**config.mk**
```make
export PLATFORM = ihp-sg13g2
export DESIGN_NAME = mem_port_arbiter
export DESIGN_NICKNAME = d
export VERILOG_FILES = /design/src/rtl/mem_arb_pkg.sv /design/src/rtl/arb_rr2.sv /design/src/rtl/mem_port_arbiter.sv
export SDC_FILE = /design/constraint.sdc
export NUM_CORES = 1
export LEC_CHECK = 0
export BUFFER_PORTS_ARGS = -buffer_cell sg13g2_buf_2
export CAP_MARGIN = 20
export CELL_PAD_IN_SITES_DETAIL_PLACEMENT = 1
export CELL_PAD_IN_SITES_GLOBAL_PLACEMENT = 2
export CORE_ASPECT_RATIO = 1.1
export CORE_MARGIN = 35
export CORE_UTILIZATION = 28
export DETAILED_ROUTE_END_ITERATION = 10
export PLACE_DENSITY_LB_ADDON = 0.1
export SETUP_SLACK_MARGIN = 0.4
export SLEW_MARGIN = 0
export SYNTH_ARGS = -nofsm -noshare
export SYNTH_HDL_FRONTEND = slang
export SYNTH_SLANG_ARGS = --single-unit
```
**constraint.sdc**
```tcl
create_clock -name clk -period 3 [get_ports clk]
set_input_delay 0.3 -clock clk [delete_from_list [all_inputs] [get_ports clk]]
set_output_delay 0.3 -clock clk [all_outputs]
set_load 0.005 [all_outputs]
```
**src/rtl/mem_arb_pkg.sv**
```systemverilog
// Shared types and constants for the I/D memory port arbiter.
// Timer width is derived from the response timeout.
package mem_arb_pkg;

  typedef enum logic [1:0] {
    ST_IDLE = 2'd0,
    ST_WAIT = 2'd1,
    ST_RESP = 2'd2
  } state_t;

  localparam logic OWN_I = 1'b0;
  localparam logic OWN_D = 1'b1;

  localparam int DEF_TIMEOUT = 16;

  function automatic int tmr_w(input int t);
    return (t < 3) ? 1 : $clog2(t);
  endfunction

endpackage

```
**src/rtl/arb_rr2.sv**
```systemverilog
// Two-way round-robin picker: under contention the side
// that did not win last time is selected.
module arb_rr2
  import mem_arb_pkg::*;
(
  input  logic req_i,
  input  logic req_d,
  input  logic last_grant,
  output logic gnt_valid,
  output logic gnt_sel
);

  logic w_both;

  assign w_both    = req_i & req_d;
  assign gnt_valid = req_i | req_d;
  assign gnt_sel   = w_both
                   ? ((last_grant == OWN_D) ? OWN_I : OWN_D)
                   : (req_d ? OWN_D : OWN_I);

endmodule

```
**src/rtl/mem_port_arbiter.sv**
```systemverilog
// Shares one variable-latency memory port between instruction
// fetch and data access, with round-robin and response timeout.
module mem_port_arbiter
  import mem_arb_pkg::*;
#(
  parameter int AW      = 32,
  parameter int DW      = 32,
  parameter int TIMEOUT = DEF_TIMEOUT
) (
  input  logic          clk,
  input  logic          reset,
  input  logic          i_req,
  input  logic [AW-1:0] i_addr,
  output logic          i_ready,
  output logic [DW-1:0] i_rdata,
  output logic          i_err,
  input  logic          d_req,
  input  logic          d_we,
  input  logic [AW-1:0] d_addr,
  input  logic [DW-1:0] d_wdata,
  output logic          d_ready,
  output logic [DW-1:0] d_rdata,
  output logic          d_err,
  output logic          m_req,
  output logic          m_we,
  output logic [AW-1:0] m_addr,
  output logic [DW-1:0] m_wdata,
  input  logic          m_ack,
  input  logic [DW-1:0] m_rdata,
  output logic          busy,
  output logic          owner
);

  localparam int TW = tmr_w(TIMEOUT);
  localparam logic [TW-1:0] TMAX = TW'(TIMEOUT - 1);

  state_t        r_state;
  logic          r_last;
  logic [TW-1:0] r_timer;

  logic w_gnt_valid;
  logic w_gnt_sel;
  logic w_done;

  arb_rr2 u_rr (
    .req_i      (i_req),
    .req_d      (d_req),
    .last_grant (r_last),
    .gnt_valid  (w_gnt_valid),
    .gnt_sel    (w_gnt_sel)
  );

  // An ack in the last WAIT cycle takes precedence over the timeout
  assign w_done = m_ack || (r_timer == TMAX);

  always_ff @(posedge clk or posedge reset) begin
    if (reset) begin
      r_state <= ST_IDLE;
      r_last  <= OWN_D;
      r_timer <= '0;
      i_ready <= 1'b0;
      i_rdata <= '0;
      i_err   <= 1'b0;
      d_ready <= 1'b0;
      d_rdata <= '0;
      d_err   <= 1'b0;
      m_req   <= 1'b0;
      m_we    <= 1'b0;
      m_addr  <= '0;
      m_wdata <= '0;
      busy    <= 1'b0;
      owner   <= OWN_I;
    end else begin
      i_ready <= 1'b0;
      d_ready <= 1'b0;
      unique case (r_state)
        ST_IDLE: begin
          if (w_gnt_valid) begin
            m_req   <= 1'b1;
            m_we    <= (w_gnt_sel == OWN_D) & d_we;
            m_addr  <= (w_gnt_sel == OWN_D) ? d_addr : i_addr;
            m_wdata <= (w_gnt_sel == OWN_D) ? d_wdata : '0;
            owner   <= w_gnt_sel;
            r_last  <= w_gnt_sel;
            r_timer <= '0;
            r_state <= ST_WAIT;
            busy    <= 1'b1;
          end
        end
        ST_WAIT: begin
          if (w_done) begin
            m_req   <= 1'b0;
            r_state <= ST_RESP;
            if (owner == OWN_D) begin
              d_ready <= 1'b1;
              d_rdata <= (m_ack && !m_we) ? m_rdata : '0;
              d_err   <= !m_ack;
            end else begin
              i_ready <= 1'b1;
              i_rdata <= m_ack ? m_rdata : '0;
              i_err   <= !m_ack;
            end
          end else begin
            r_timer <= r_timer + 1'b1;
          end
        end
        ST_RESP: begin
          r_state <= ST_IDLE;
          busy    <= 1'b0;
        end
        default: begin
          r_state <= ST_IDLE;
          busy    <= 1'b0;
        end
      endcase
    end
  end

endmodule

```
* Word level (Yosys, flattened, before mapping)
Cells that the tools add are included.
** Storage, ports and cells
- Word-level logic and storage cells :: 62
- Output and inout bits :: 136
- Register bits after elaboration :: 143
** Cells by class
- Reductions and logical operators :: 13
- Eq/ne operators :: 5
- $add $sub $neg :: 1
- Bitwise operators :: 5
- Multiplexer cells :: 23
** Operator list (count)
- 32-bit 2-to-1 mux :: 4
- 3-bit AND reduction :: 4
- 1-bit 2-to-1 mux :: 11
- 4-bit 2-to-1 mux :: 2
- 4-bit one-hot mux with 2 select lines :: 1
- 2-bit AND reduction :: 3
- 4-bit by 1-bit adder with 4-bit output (second input constant) :: 1
- 4-bit equality test (second input constant) :: 1
- 2-bit 2-to-1 mux :: 2
- 2-bit inequality test (second input constant) :: 2
- 1-bit one-hot mux with 2 select lines :: 2
- 2-bit one-hot mux with 2 select lines :: 1
- 1-bit bitwise AND :: 2
- 2-bit by 1-bit equality test with 1-bit output (second input constant) :: 1
- 1-bit zero test :: 2
- 2-bit zero test :: 1
- 2-bit by 1-bit inequality test with 1-bit output (second input constant) :: 1
- 1-bit NOT :: 2
- 2-bit nonzero test :: 1
- 1-bit logical AND :: 1
- 1-bit logical OR :: 1
- 1-bit OR :: 1

* Longest topological paths before layout
Gate-level depths: netlist (run 1).
- Depth after elaboration :: 4
- Gate-level depth with buffers :: 8
- Mapped depth without buffers :: 4

* Modules after synthesis
Synthesis (run 1) repeated with hierarchy kept, for this count alone.
** Unflattened totals
- Cells, all modules :: 584
- Area, all modules :: 11198.4 um^2
** By module, submodules not included
- mem_port_arbiter :: area an instance 11174.9 um^2, instances 1, seq. area each 7005.4 um^2, cells an instance 581
- arb_rr2 :: area an instance 23.6 um^2, instances 1, seq. area each 0.0 um^2, cells an instance 3

* Worst setup path before layout (run 1)
OpenSTA, ideal clock, no wires.
- Path type :: input -> register
- Start :: in m_ack
- End :: reg i_rdata[10]
- Path slack :: 1963 ps
- Setup time :: 126 ps
- Required time :: 2874 ps
- Stages :: 6
- Buffers on the path :: 2
- Arrival :: 911 ps
- Path through :: buf_4 inv_1 nor3_2 buf_8 nand2_1 o21ai_1
** On the way
- Cells in the longest elaborated chain, start to end :: 2
- Elaborated cells between the ends (all ways) :: 3
** RTL lines
- start, declared :: line mem_port_arbiter.sv:28 : input logic m_ack,
- 1-bit logical OR :: line mem_port_arbiter.sv:54 : assign w_done = m_ack || (r_timer == TMAX);
- 3-bit AND reduction (no source line)
- end signal, assigned :: line mem_port_arbiter.sv:100 : i_rdata <= m_ack ? m_rdata : '0;
- end, declared :: line mem_port_arbiter.sv:15 : output logic [DW-1:0] i_rdata,
Parallel ways exist; a longest one is shown, timed or not.
A chain may end at the register's enable or synchronous reset.

* Worst setup path after layout (run 1)
- Start :: reg r_state[1]
- End :: reg m_wdata[18]
** On the way
- Cells in the longest elaborated chain, start to end :: 2
** RTL lines
- start, declared :: line mem_port_arbiter.sv:37 : state_t r_state;
- start signal, assigned :: line mem_port_arbiter.sv:58 : r_state <= ST_IDLE;
- start signal, assigned :: line mem_port_arbiter.sv:86 : r_state <= ST_WAIT;
- start signal, assigned :: line mem_port_arbiter.sv:93 : r_state <= ST_RESP;
- 2-bit zero test :: line mem_port_arbiter.sv:76 : unique case (r_state)
- 2-bit AND reduction (no source line)
- end signal, assigned :: line mem_port_arbiter.sv:82 : m_wdata <= (w_gnt_sel == OWN_D) ? d_wdata : '0;
- end, declared :: line mem_port_arbiter.sv:27 : output logic [DW-1:0] m_wdata,
No other way between the ends.

==> flow_summary.ini, run 1 <==
[run_status]
status = complete, but fails checks
violations = fanout limit

[floorplan]
initial_core_util_pct = 28.9
core_area_mm2 = 0.0376
ios = 270
dieHeight_um = 277
taps = 0
rows = 53
die_w_um = 258
die_area_mm2 = 0.0713

[setup_path]
rr_worst_depth = 7
worst_r2r_endpoint = m_wdata[18]$_DFFE_PP0P_
r2r_slack_ns = 1.43
slowest_stage = and3_1
start_kind = flip-flop
cp_common_cell = buf_1
crit_path_max_incr_delay_ns = 0.27
worstPathMaxFanout = 8
crit_chain = nor2_1 > and3_1 > buf_1 > buf_1 > buf_1 > a22oi_1 > inv_1
worstReg2RegStart = r_state[1]$_DFFE_PP0P_
required_ns = 3.25
cp-end-kind = flip-flop
critPathKind = reg2reg
worstSetupStartpoint = r_state[1]$_DFFE_PP0P_
crit_arrival_ns = 1.81
endpoint = m_wdata[18]$_DFFE_PP0P_

[yosys]
syn_inst = 590
synthTopCellsByCount = dfrbpq_1, inv_1, o21ai_1
synthXorXnorAreaFrac_pct = 0
synth_area_leaders = dfrbpq_1, o21ai_1, inv_1
yosys_warnings = 1
avgSynthCellArea_um2 = 18.4
ys_ff_latch = 143
synthSimpleGateAreaFrac_pct = 7.10
syn_nets = 724
synth.largest_area_cell = dfrbpq_1
synth_compound_area_share_pct = 15.8
synthFlopType = dfrbpq_1
synthMuxAreaShare_pct = 0.334
ys_seq_area_share_pct = 64.5
yosysTopAreaCellShare_pct = 64.5
syn-cell-area_mm2 = 0.0109
synth_cell_types = 28
synth.most_common_cell = dfrbpq_1
synth_comb_area_leader = compound AO/OA/AOI/OAI gates

[global_routing]
antenna_found_initial = 0
grt_pass1_vias = 5841
track_usage_pct = 6.30
grt_pass1_wl_um = 48500
gr-total-overflow = 0
grt_max_degree = 17

[sta]
rsz0062_at_grt = false
whs_ns = 0.0999
setup_viol = 0
finalCriticalPeriod_ns = 1.57
layout_setup_ws_ns = 1.43
drv_fanout = 1
final_hold_viol_count = 0
tightest_slew_ns = 0.393
min_period_over_period_pct = 52.2
relSlewSlack_pct = 84.3
clock_skew_ns = 0.00620
fmax_mhz = 639
fin_tns_setup_ns = 0
final-max-slew-violation-count = 0

[power]
cellLeakagePower_nw = 1450
powerDensity_mw_per_mm2 = 553
power_mw = 8.16
ir_drop_v = 0.00487

[clock_tree]
path_clk_slew_ns = 0.03
cts_max_level = 5
cts_inserted_buffers = 49
cts_sinks = 143
cts_tree = built
cts_setup_buffers = 0
cts_hold_buf = 0
cts_buffer_depth = 3
cts-resized-gates = 0
clock_latency_ns = 0.37
clockRootBuffer = buf_8

[cells_and_area]
layout-drive-gt1-share_pct = 34.0
diodes = 0
nNetsFinal = 1068
areaGrowthSynthToFinish_pct = 35.9

[place]
place_congestion = 0.609
place_hpwl_um = 29200
port-buffer-count = 269
pre_cts_slack_ns = 1.38

[detailed_routing]
wirelength_um = 34700
ant_nets = 0
wl_per_cell_um = 36.6
vias = 5133
avgViaCountPerCell = 5.42
drc = 0
drtPass1Iterations = 4
drt_iter0_markers = 186

[min_path]
min-delay-start = m_rdata[18]
hp-class = in2reg

[job]
cap_violations = 0
-- sequential cells by signal, indices dropped and copies added, names as in the netlist, 2 cells and up --
signal / cells
d_rdata: 32
i_rdata: 32
m_addr: 32
m_wdata: 32
r_timer: 4
r_state: 2
-- cells in the final DEF (no fill, tap or decap), types with 2 or more instances in the layout --
| master | n |
|---|---|
| o21ai_1 | 99 |
| nor3_2 | 2 |
| inv_1 | 150 |
| buf_8 | 33 |
| nor4_1 | 2 |
| nand2b_1 | 3 |
| nand4_1 | 2 |
| a22oi_1 | 65 |
| nor2_1 | 6 |
| buf_2 | 269 |
| nor2b_1 | 2 |
| buf_1 | 64 |
| a21oi_1 | 4 |
| a21o_1 | 5 |
| nand2_1 | 68 |
| and3_1 | 2 |
| dfrbpq_1 | 143 |
| buf_16 | 16 |
| mux2_1 | 2 |
-- metrics by stage --
| stage | area [um2] | utilization, % | cells |
|---|---|---|---|
| final | 14800 | 39.3 | 947 |
| after global routing | 14800 | 39.3 | 947 |
| after CTS | 14800 | 39.3 | 947 |
| after detailed placement | 13200 | 35.1 | 883 |
| after global placement | 13200 | 35.1 | 883 |
| after floorplan | 10900 | - | 590 |
-- layout make-up --
class / instances / area (um2)
clock buffer: 49 / 1500
clock inverter: 15 / 81.6
fill: 2630 / 22800
inverter: 136 / 742
multi-input combinational: 271 / 2530
sequential: 143 / 7010
timing repair buffer: 333 / 2900
-- routing by layer --
metal	track usage (%)	wire length [um]	vias to the layer above
Metal1	-	-	2727
Metal4	0	185	0
Metal5	0	0	-
Metal3	12.2	18600	22
Metal2	13.0	15800	2384
-- worst max-delay path: cells and delay by family (launching register included) --
family,cells,cell delay (ns)
flops,1,0.22
compound gates,1,0.10
buf+inv,4,0.66
simple gates,2,0.46
-- worst min path at each step --
stage,slack [ns],cells after the start,to
after floorplan,0.27,2,d_err$_DFFE_PP0P_
after global routing,0.07,3,i_rdata[0]$_DFFE_PP0P_
after CTS,0.07,3,i_rdata[4]$_DFFE_PP0P_
final,0.1,3,i_rdata[18]$_DFFE_PP0P_
after detailed placement,0.28,2,d_rdata[22]$_DFFE_PP0P_
after global placement,0.27,2,d_rdata[8]$_DFFE_PP0P_
-- where the power goes --
part / internal (mW) / total (mW) / switching [mW]
clock network: 1.59 / 2.29 / 0.691
logic: 0.794 / 1.78 / 0.983
registers: 3.79 / 4.10 / 0.306
total: 6.18 / 8.16 / 1.98
-- cell families after synthesis --
logic type             Yosys count
AO/OA/AOI/OAI                  174
flip-flops                     143
AND/OR/NAND/NOR                 95
multiplexers                     2
buffers and inverters          176
Note: power is estimated with default switching activity, not from simulation.
==> run 2: changes to the inputs <==
Settings changed: ABC_AREA set to 1, CORE_UTILIZATION 28 to 29.
Clock period 3 ns to 1.3 ns, I/O delays scaled along.
==> run 2 against run 1 <==
The flow still finishes with violations (fanout limit). Synthesized area increased by 11%. Core utilization rose by 12 points. Synthesized cell count grew 20%.
==> flow_summary.ini, run 2 <==
[run_status]
status = complete, but fails checks
violations = fanout limit

[min_path]
min_path_cells = 3
min-delay-start = m_ack
hp-class = in2reg
min_to = i_rdata[8]$_DFFE_PP0P_

[clock_tree]
cts_sinks = 143
cts_inserted_buffers = 49
cts_max_level = 5
clock_latency_ns = 0.37
cts_buffer_depth = 3
cts_tree = built
clockRootBuffer = buf_8
path_clk_slew_ns = 0.03

[setup_path]
cp-end-kind = flip-flop
crit_chain = buf_8 > buf_1 > buf_1 > buf_2 > buf_2 > buf_1 > buf_1 > buf_1 > buf_1 > buf_1 > o21ai_1
required_ns = 1.53
rr_worst_depth = 11
start_kind = flip-flop
slowest_stage = dfrbpq_2
critPathBufInv = 10
cp_common_cell = buf_1
crit_path_max_incr_delay_ns = 0.20
worstReg2RegStart = r_state[1]$_DFFE_PP0P_
crit_arrival_ns = 1.33
critPathKind = reg2reg
r2r_slack_ns = 0.20
worstPathMaxFanout = 2
path_delay_family = buffers and inverters
worst_r2r_endpoint = busy$_DFFE_PP0P_

[sta]
tightest_slew_ns = 0.256
final_hold_viol_count = 0
layout_setup_ws_ns = 0.204
final-max-slew-violation-count = 0
finalCriticalPeriod_ns = 1.10
whs_ns = 0.0244
clock_skew_ns = 0.0127
relSlewSlack_pct = 89.8
fin_tns_setup_ns = 0
drv_fanout = 1
setup_viol = 0
rsz0062_at_grt = true
min_period_over_period_pct = 84.3
fmax_mhz = 913

[cells_and_area]
postLayoutCellArea_mm2 = 0.0207
nNetsFinal = 1407
layout-drive-gt1-share_pct = 47.1
final_cells = 1286
layout_commonest_cell = buf_2
diodes = 0
fin_util_pct = 51.4
layout_common_cells = buf_2, nand2_2, dfrbpq_1
areaGrowthSynthToFinish_pct = 72.4
num-fill-cells = 2634

[global_routing]
gr-total-overflow = 0
antenna_found_initial = 0
track_usage_pct = 7.59
grt_pass1_vias = 7763
grt_max_degree = 17
grt_pass1_wl_um = 63200

[yosys]
yosys_warnings = 1
synth_cell_types = 20
ys_seq_area_share_pct = 58.3
synth_area_leaders = dfrbpq_1, nand2_1, nand4_1
yosysTopAreaCellShare_pct = 58.3
avgSynthCellArea_um2 = 17.0
synthTopCellsByCount = nand2_1, dfrbpq_1, nand4_1
synth.most_common_cell = nand2_1
syn_nets = 842
synthFlopType = dfrbpq_1
ys_ff_latch = 143
syn_inst = 708
syn-cell-area_mm2 = 0.0120
synth.largest_area_cell = dfrbpq_1

[place]
port-buffer-count = 269
place_hpwl_um = 33000
dpl_cell_area_mm2 = 0.0149
pre_cts_slack_ns = -0.0113
dpl.cell_count = 1037
place_congestion = 0.591

[detailed_routing]
drtPass1Iterations = 4
drt_iter0_markers = 258
wirelength_um = 44400
ant_nets = 0
avgViaCountPerCell = 5.38
wl_per_cell_um = 34.5
drc = 0
vias = 6925

[floorplan]
taps = 0
ios = 270
core_area_mm2 = 0.0403
rows = 55
die_area_mm2 = 0.0749
die_w_um = 264
initial_core_util_pct = 29.8
dieHeight_um = 284

[power]
cellLeakagePower_nw = 1320
power_mw = 21.5
powerDensity_mw_per_mm2 = 1040
ir_drop_v = 0.0249

[job]
cap_violations = 0
[run 2: worst max-delay path by stage]
stage | start | endpoint | slack, ns | cells past startpoint
finish | r_state[1]$_DFFE_PP0P_ | busy$_DFFE_PP0P_ | 0.20 | 11
detailed placement | i_req | m_addr[14]$_DFFE_PP0P_ | -0.01 | 7
global placement | r_state[1]$_DFFE_PP0P_ | m_wdata[13]$_DFFE_PP0P_ | 0.04 | 7
CTS | r_state[1]$_DFFE_PP0P_ | m_wdata[20]$_DFFE_PP0P_ | 0.26 | 8
floorplan | r_timer[0]$_DFFE_PP0P_ | d_rdata[10]$_DFFE_PP0P_ | 0.36 | 10
global route | r_state[1]$_DFFE_PP0P_ | i_rdata[9]$_DFFE_PP0P_ | 0.14 | 9
[run 2: area by class of cell]
cell class                 count  area (um2)  area share, %
clock buffer                  49        1500           7.26
timing repair buffer         571        7250           35.0
sequential                   143        7010           33.8
inverter                      46         281           1.36
multi-input combinational    462        4590           22.2
clock inverter                15        81.6          0.394
[run 2: logic make-up after synthesis]
family	after synthesis	share of synthesized area (%)
AO/OA/AOI/OAI	39	3.00
AND/OR/NAND/NOR	423	31.6
buffers and inverters	103	7.18
flip-flops	143	58.3
[run 2: metal layers]
layer   GRT usage (%)  vias to the layer above  routed length (um)
Metal1              -                     3588                   -
Metal2           18.6                     3258               24000
Metal3           12.3                       79               19900
Metal4         0.0282                        0                 538
Metal5              0                        -                   0
[run 2: repair_timing]
item | CTS | global route
setup buffers | 49 | 6
gates resized for setup | 182 | 82
hold buffers | 130 | 0
endpoints found under the setup margin | 143 | 144
pin swaps | 37 | 23
hold endpoints to repair | 98 | 0
[run 2: worst min-delay path: cells and delay by family]
family	cells	cell delay, ns
buf+inv	1	0.12
simple gates	2	0.11
[run 2: power breakdown]
group / switching (mW) / internal [mW]
logic: 3.22 / 3.54
clock network: 1.62 / 3.68
registers: 0.766 / 8.68
==> run 3: changes to the inputs <==
Clock period 1.3 ns to 1 ns, I/O delays scaled along.
==> run 3 against run 2 <==
Die area unchanged. Clock power up 31%. Largest power group is now combinational logic. First-iteration DRC count increased by 40%. Clock-buffer cell count is the same. Clock skew down 0.0033 ns. Worst setup slack lost 0.26 ns. The flow finishes with violations (fanout limit, setup timing). Global-route usage rose by 0.40 points. Sequential share of layout area shrank 4.0 points. Core utilization up 8.3 points. Wire length increased by 11%. Sequential cell count did not move. Combinational power increased by 97%. Critical path type unchanged.
==> flow_summary.ini, run 3 (synthesis gave the netlist of run 2 again) <==
[run_status]
status = complete, but fails checks
violations = fanout limit, setup timing

[sta]
layout_setup_ws_ns = -0.0556
clock_skew_ns = 0.00944
final-max-slew-violation-count = 0
min_period_over_period_pct = 106
setup_viol = 61
rsz0062_at_grt = true
relSlewSlack_pct = 89.1
fmax_mhz = 947
final_hold_viol_count = 0
finalCriticalPeriod_ns = 1.06
tightest_slew_ns = 0.272
drv_fanout = 1

[setup_path]
worstPathMaxFanout = 8
critPathBufInv = 4
start_kind = flip-flop
crit_chain = nand2_2 > nor2b_2 > nand2_2 > nand2_2 > buf_1 > buf_2 > buf_8 > buf_16 > nand4_1 > nand2_1
slowest_stage = dfrbpq_2
critPathKind = reg2reg
cp-end-kind = flip-flop
cp_common_cell = nand2_2
crit_arrival_ns = 1.31
path_delay_family = simple AND/OR/NAND/NOR gates
required_ns = 1.25
crit_path_max_incr_delay_ns = 0.20

[power]
ir_drop_v = 0.0361
powerDensity_mw_per_mm2 = 1370
cellLeakagePower_nw = 1170

[clock_tree]
cts_max_level = 5
cts_buffer_depth = 3
clockRootBuffer = buf_8
cts_inserted_buffers = 49
clock_latency_ns = 0.37
path_clk_slew_ns = 0.03
cts_sinks = 143
cts_tree = built

[floorplan]
initial_core_util_pct = 29.8
taps = 0
rows = 55
core_area_mm2 = 0.0403
die_area_mm2 = 0.0749
die_w_um = 264
ios = 270
dieHeight_um = 284

[global_routing]
grt_pass1_vias = 8308
grt_pass1_wl_um = 66900
use_metal2_pct = 19.9
grt_use_metal3_pct = 12.7
metal4_usage_pct = 0
grt_max_degree = 17
track_usage_pct = 7.99
antenna_found_initial = 0
gr-total-overflow = 0
gr-max-usage-layer = Metal2

[cells_and_area]
layout_common_cells = buf_1, buf_2, nand2_2
layout_commonest_cell = buf_1
final_cells = 1443
multiInputGateArea_mm2 = 0.00473
areaGrowthSynthToFinish_pct = 100
layout-drive-gt1-share_pct = 52.1
diodes = 0
num-fill-cells = 2486
nNetsFinal = 1564
ff_latch_area_mm2 = 0.00718

[place]
place_congestion = 0.595
pre_cts_slack_ns = -0.0669
port-buffer-count = 269
dpl.cell_count = 1057
place_hpwl_um = 33700

[detailed_routing]
drc = 0
avgViaCountPerCell = 5.25
ant_nets = 0
drtPass1Iterations = 4
drt_iter0_markers = 360
wirelength_um = 49300
wl_per_cell_um = 34.1
vias = 7579

[min_path]
hp-class = in2reg

[job]
cap_violations = 0
-- run 3: cell count changes in the layout (fill, tap and decap cells not counted), moves of 5 or more --
cell / previous run / this run
buf_2: 306 / 214
dfrbpq_1: 138 / 48
buf_1: 77 / 217
buf_4: 6 / 11
dfrbpq_2: 5 / 95
buf_16: 38 / 53
buf_8: 63 / 153
nand2_1: 101 / 66
nand2_2: 173 / 208
-- run 3: report_power, final --
group          internal (mW)  total [mW]  switching, mW
logic                   8.22        13.3           5.11
registers               11.6        12.8           1.19
clock network           4.79        6.93           2.14
total                   24.6        33.0           8.45
-- run 3: worst register-to-register path, delay by kind of cell (launching register included) --
kind / cells / stage delay, ns
AND/OR/NAND/NOR: 6 / 0.44
flip-flops: 1 / 0.20
buffers and inverters: 4 / 0.29
-- run 3: layer usage --
| metal | part of all wire (%) | wire length, um | up-vias |
|---|---|---|---|
| Metal3 | 42 | 20800 | 104 |
| Metal1 | - | - | 3908 |
| Metal4 | 1.4 | 695 | 0 |
| Metal5 | 0 | 0 | - |
| Metal2 | 56 | 27800 | 3567 |
-- run 3: timing repair --
action / in CTS / in global routing
hold buffers: 129 / 0
resized for setup: 268 / 128
setup endpoints to repair: 279 / 279
endpoints found under the hold margin: 120 / 0
gates cloned: 0 / 0
setup buffers: 132 / 61
pin swaps: 67 / 34
-- run 3: worst paths after layout --
kind / startpoint / endpoint / slack, ns / cells past startpoint
max in group asynchronous: reset / m_wdata[16]$_DFFE_PP0P_ / 0.62 / 4
worst max-delay path: r_timer[1]$_DFFE_PP0P_ / d_rdata[6]$_DFFE_PP0P_ / -0.06 / 10
worst max register to register: r_timer[1]$_DFFE_PP0P_ / d_rdata[6]$_DFFE_PP0P_ / -0.06 / 10
worst min register to register: i_rdata[15]$_DFFE_PP0P_ / i_rdata[15]$_DFFE_PP0P_ / 0.31 / 2
worst min-delay path: m_rdata[12] / d_rdata[12]$_DFFE_PP0P_ / 0.03 / 4
min in group asynchronous: reset / m_wdata[6]$_DFFE_PP0P_ / 0.05 / 3
-- run 3: layout make-up --
class,instances,share of cell area (%)
repair buffers,728,42.7
flip-flops and latches,143,29.8
multi-input cells,462,19.6
clock buffers,49,6.25
inverters,46,1.24
clock inverters,15,0.339
-- run 3: metrics by stage --
stage	power, mW	hold WS, ns	cell area (um2)	utilization, %	setup TNS, ns
2_1_floorplan	15.4	0.193	12500	-	0
3_3_place_gp	19.6	0.264	15800	39.1	-0.794
3_5_place_dp	19.8	0.269	15800	39.1	-2.27
4_1_cts	31.0	0.0168	22700	56.2	-0.162
5_1_grt	34.7	0.00870	24100	59.7	-3.99
6_report	33.0	0.0265	24100	59.7	-1.31
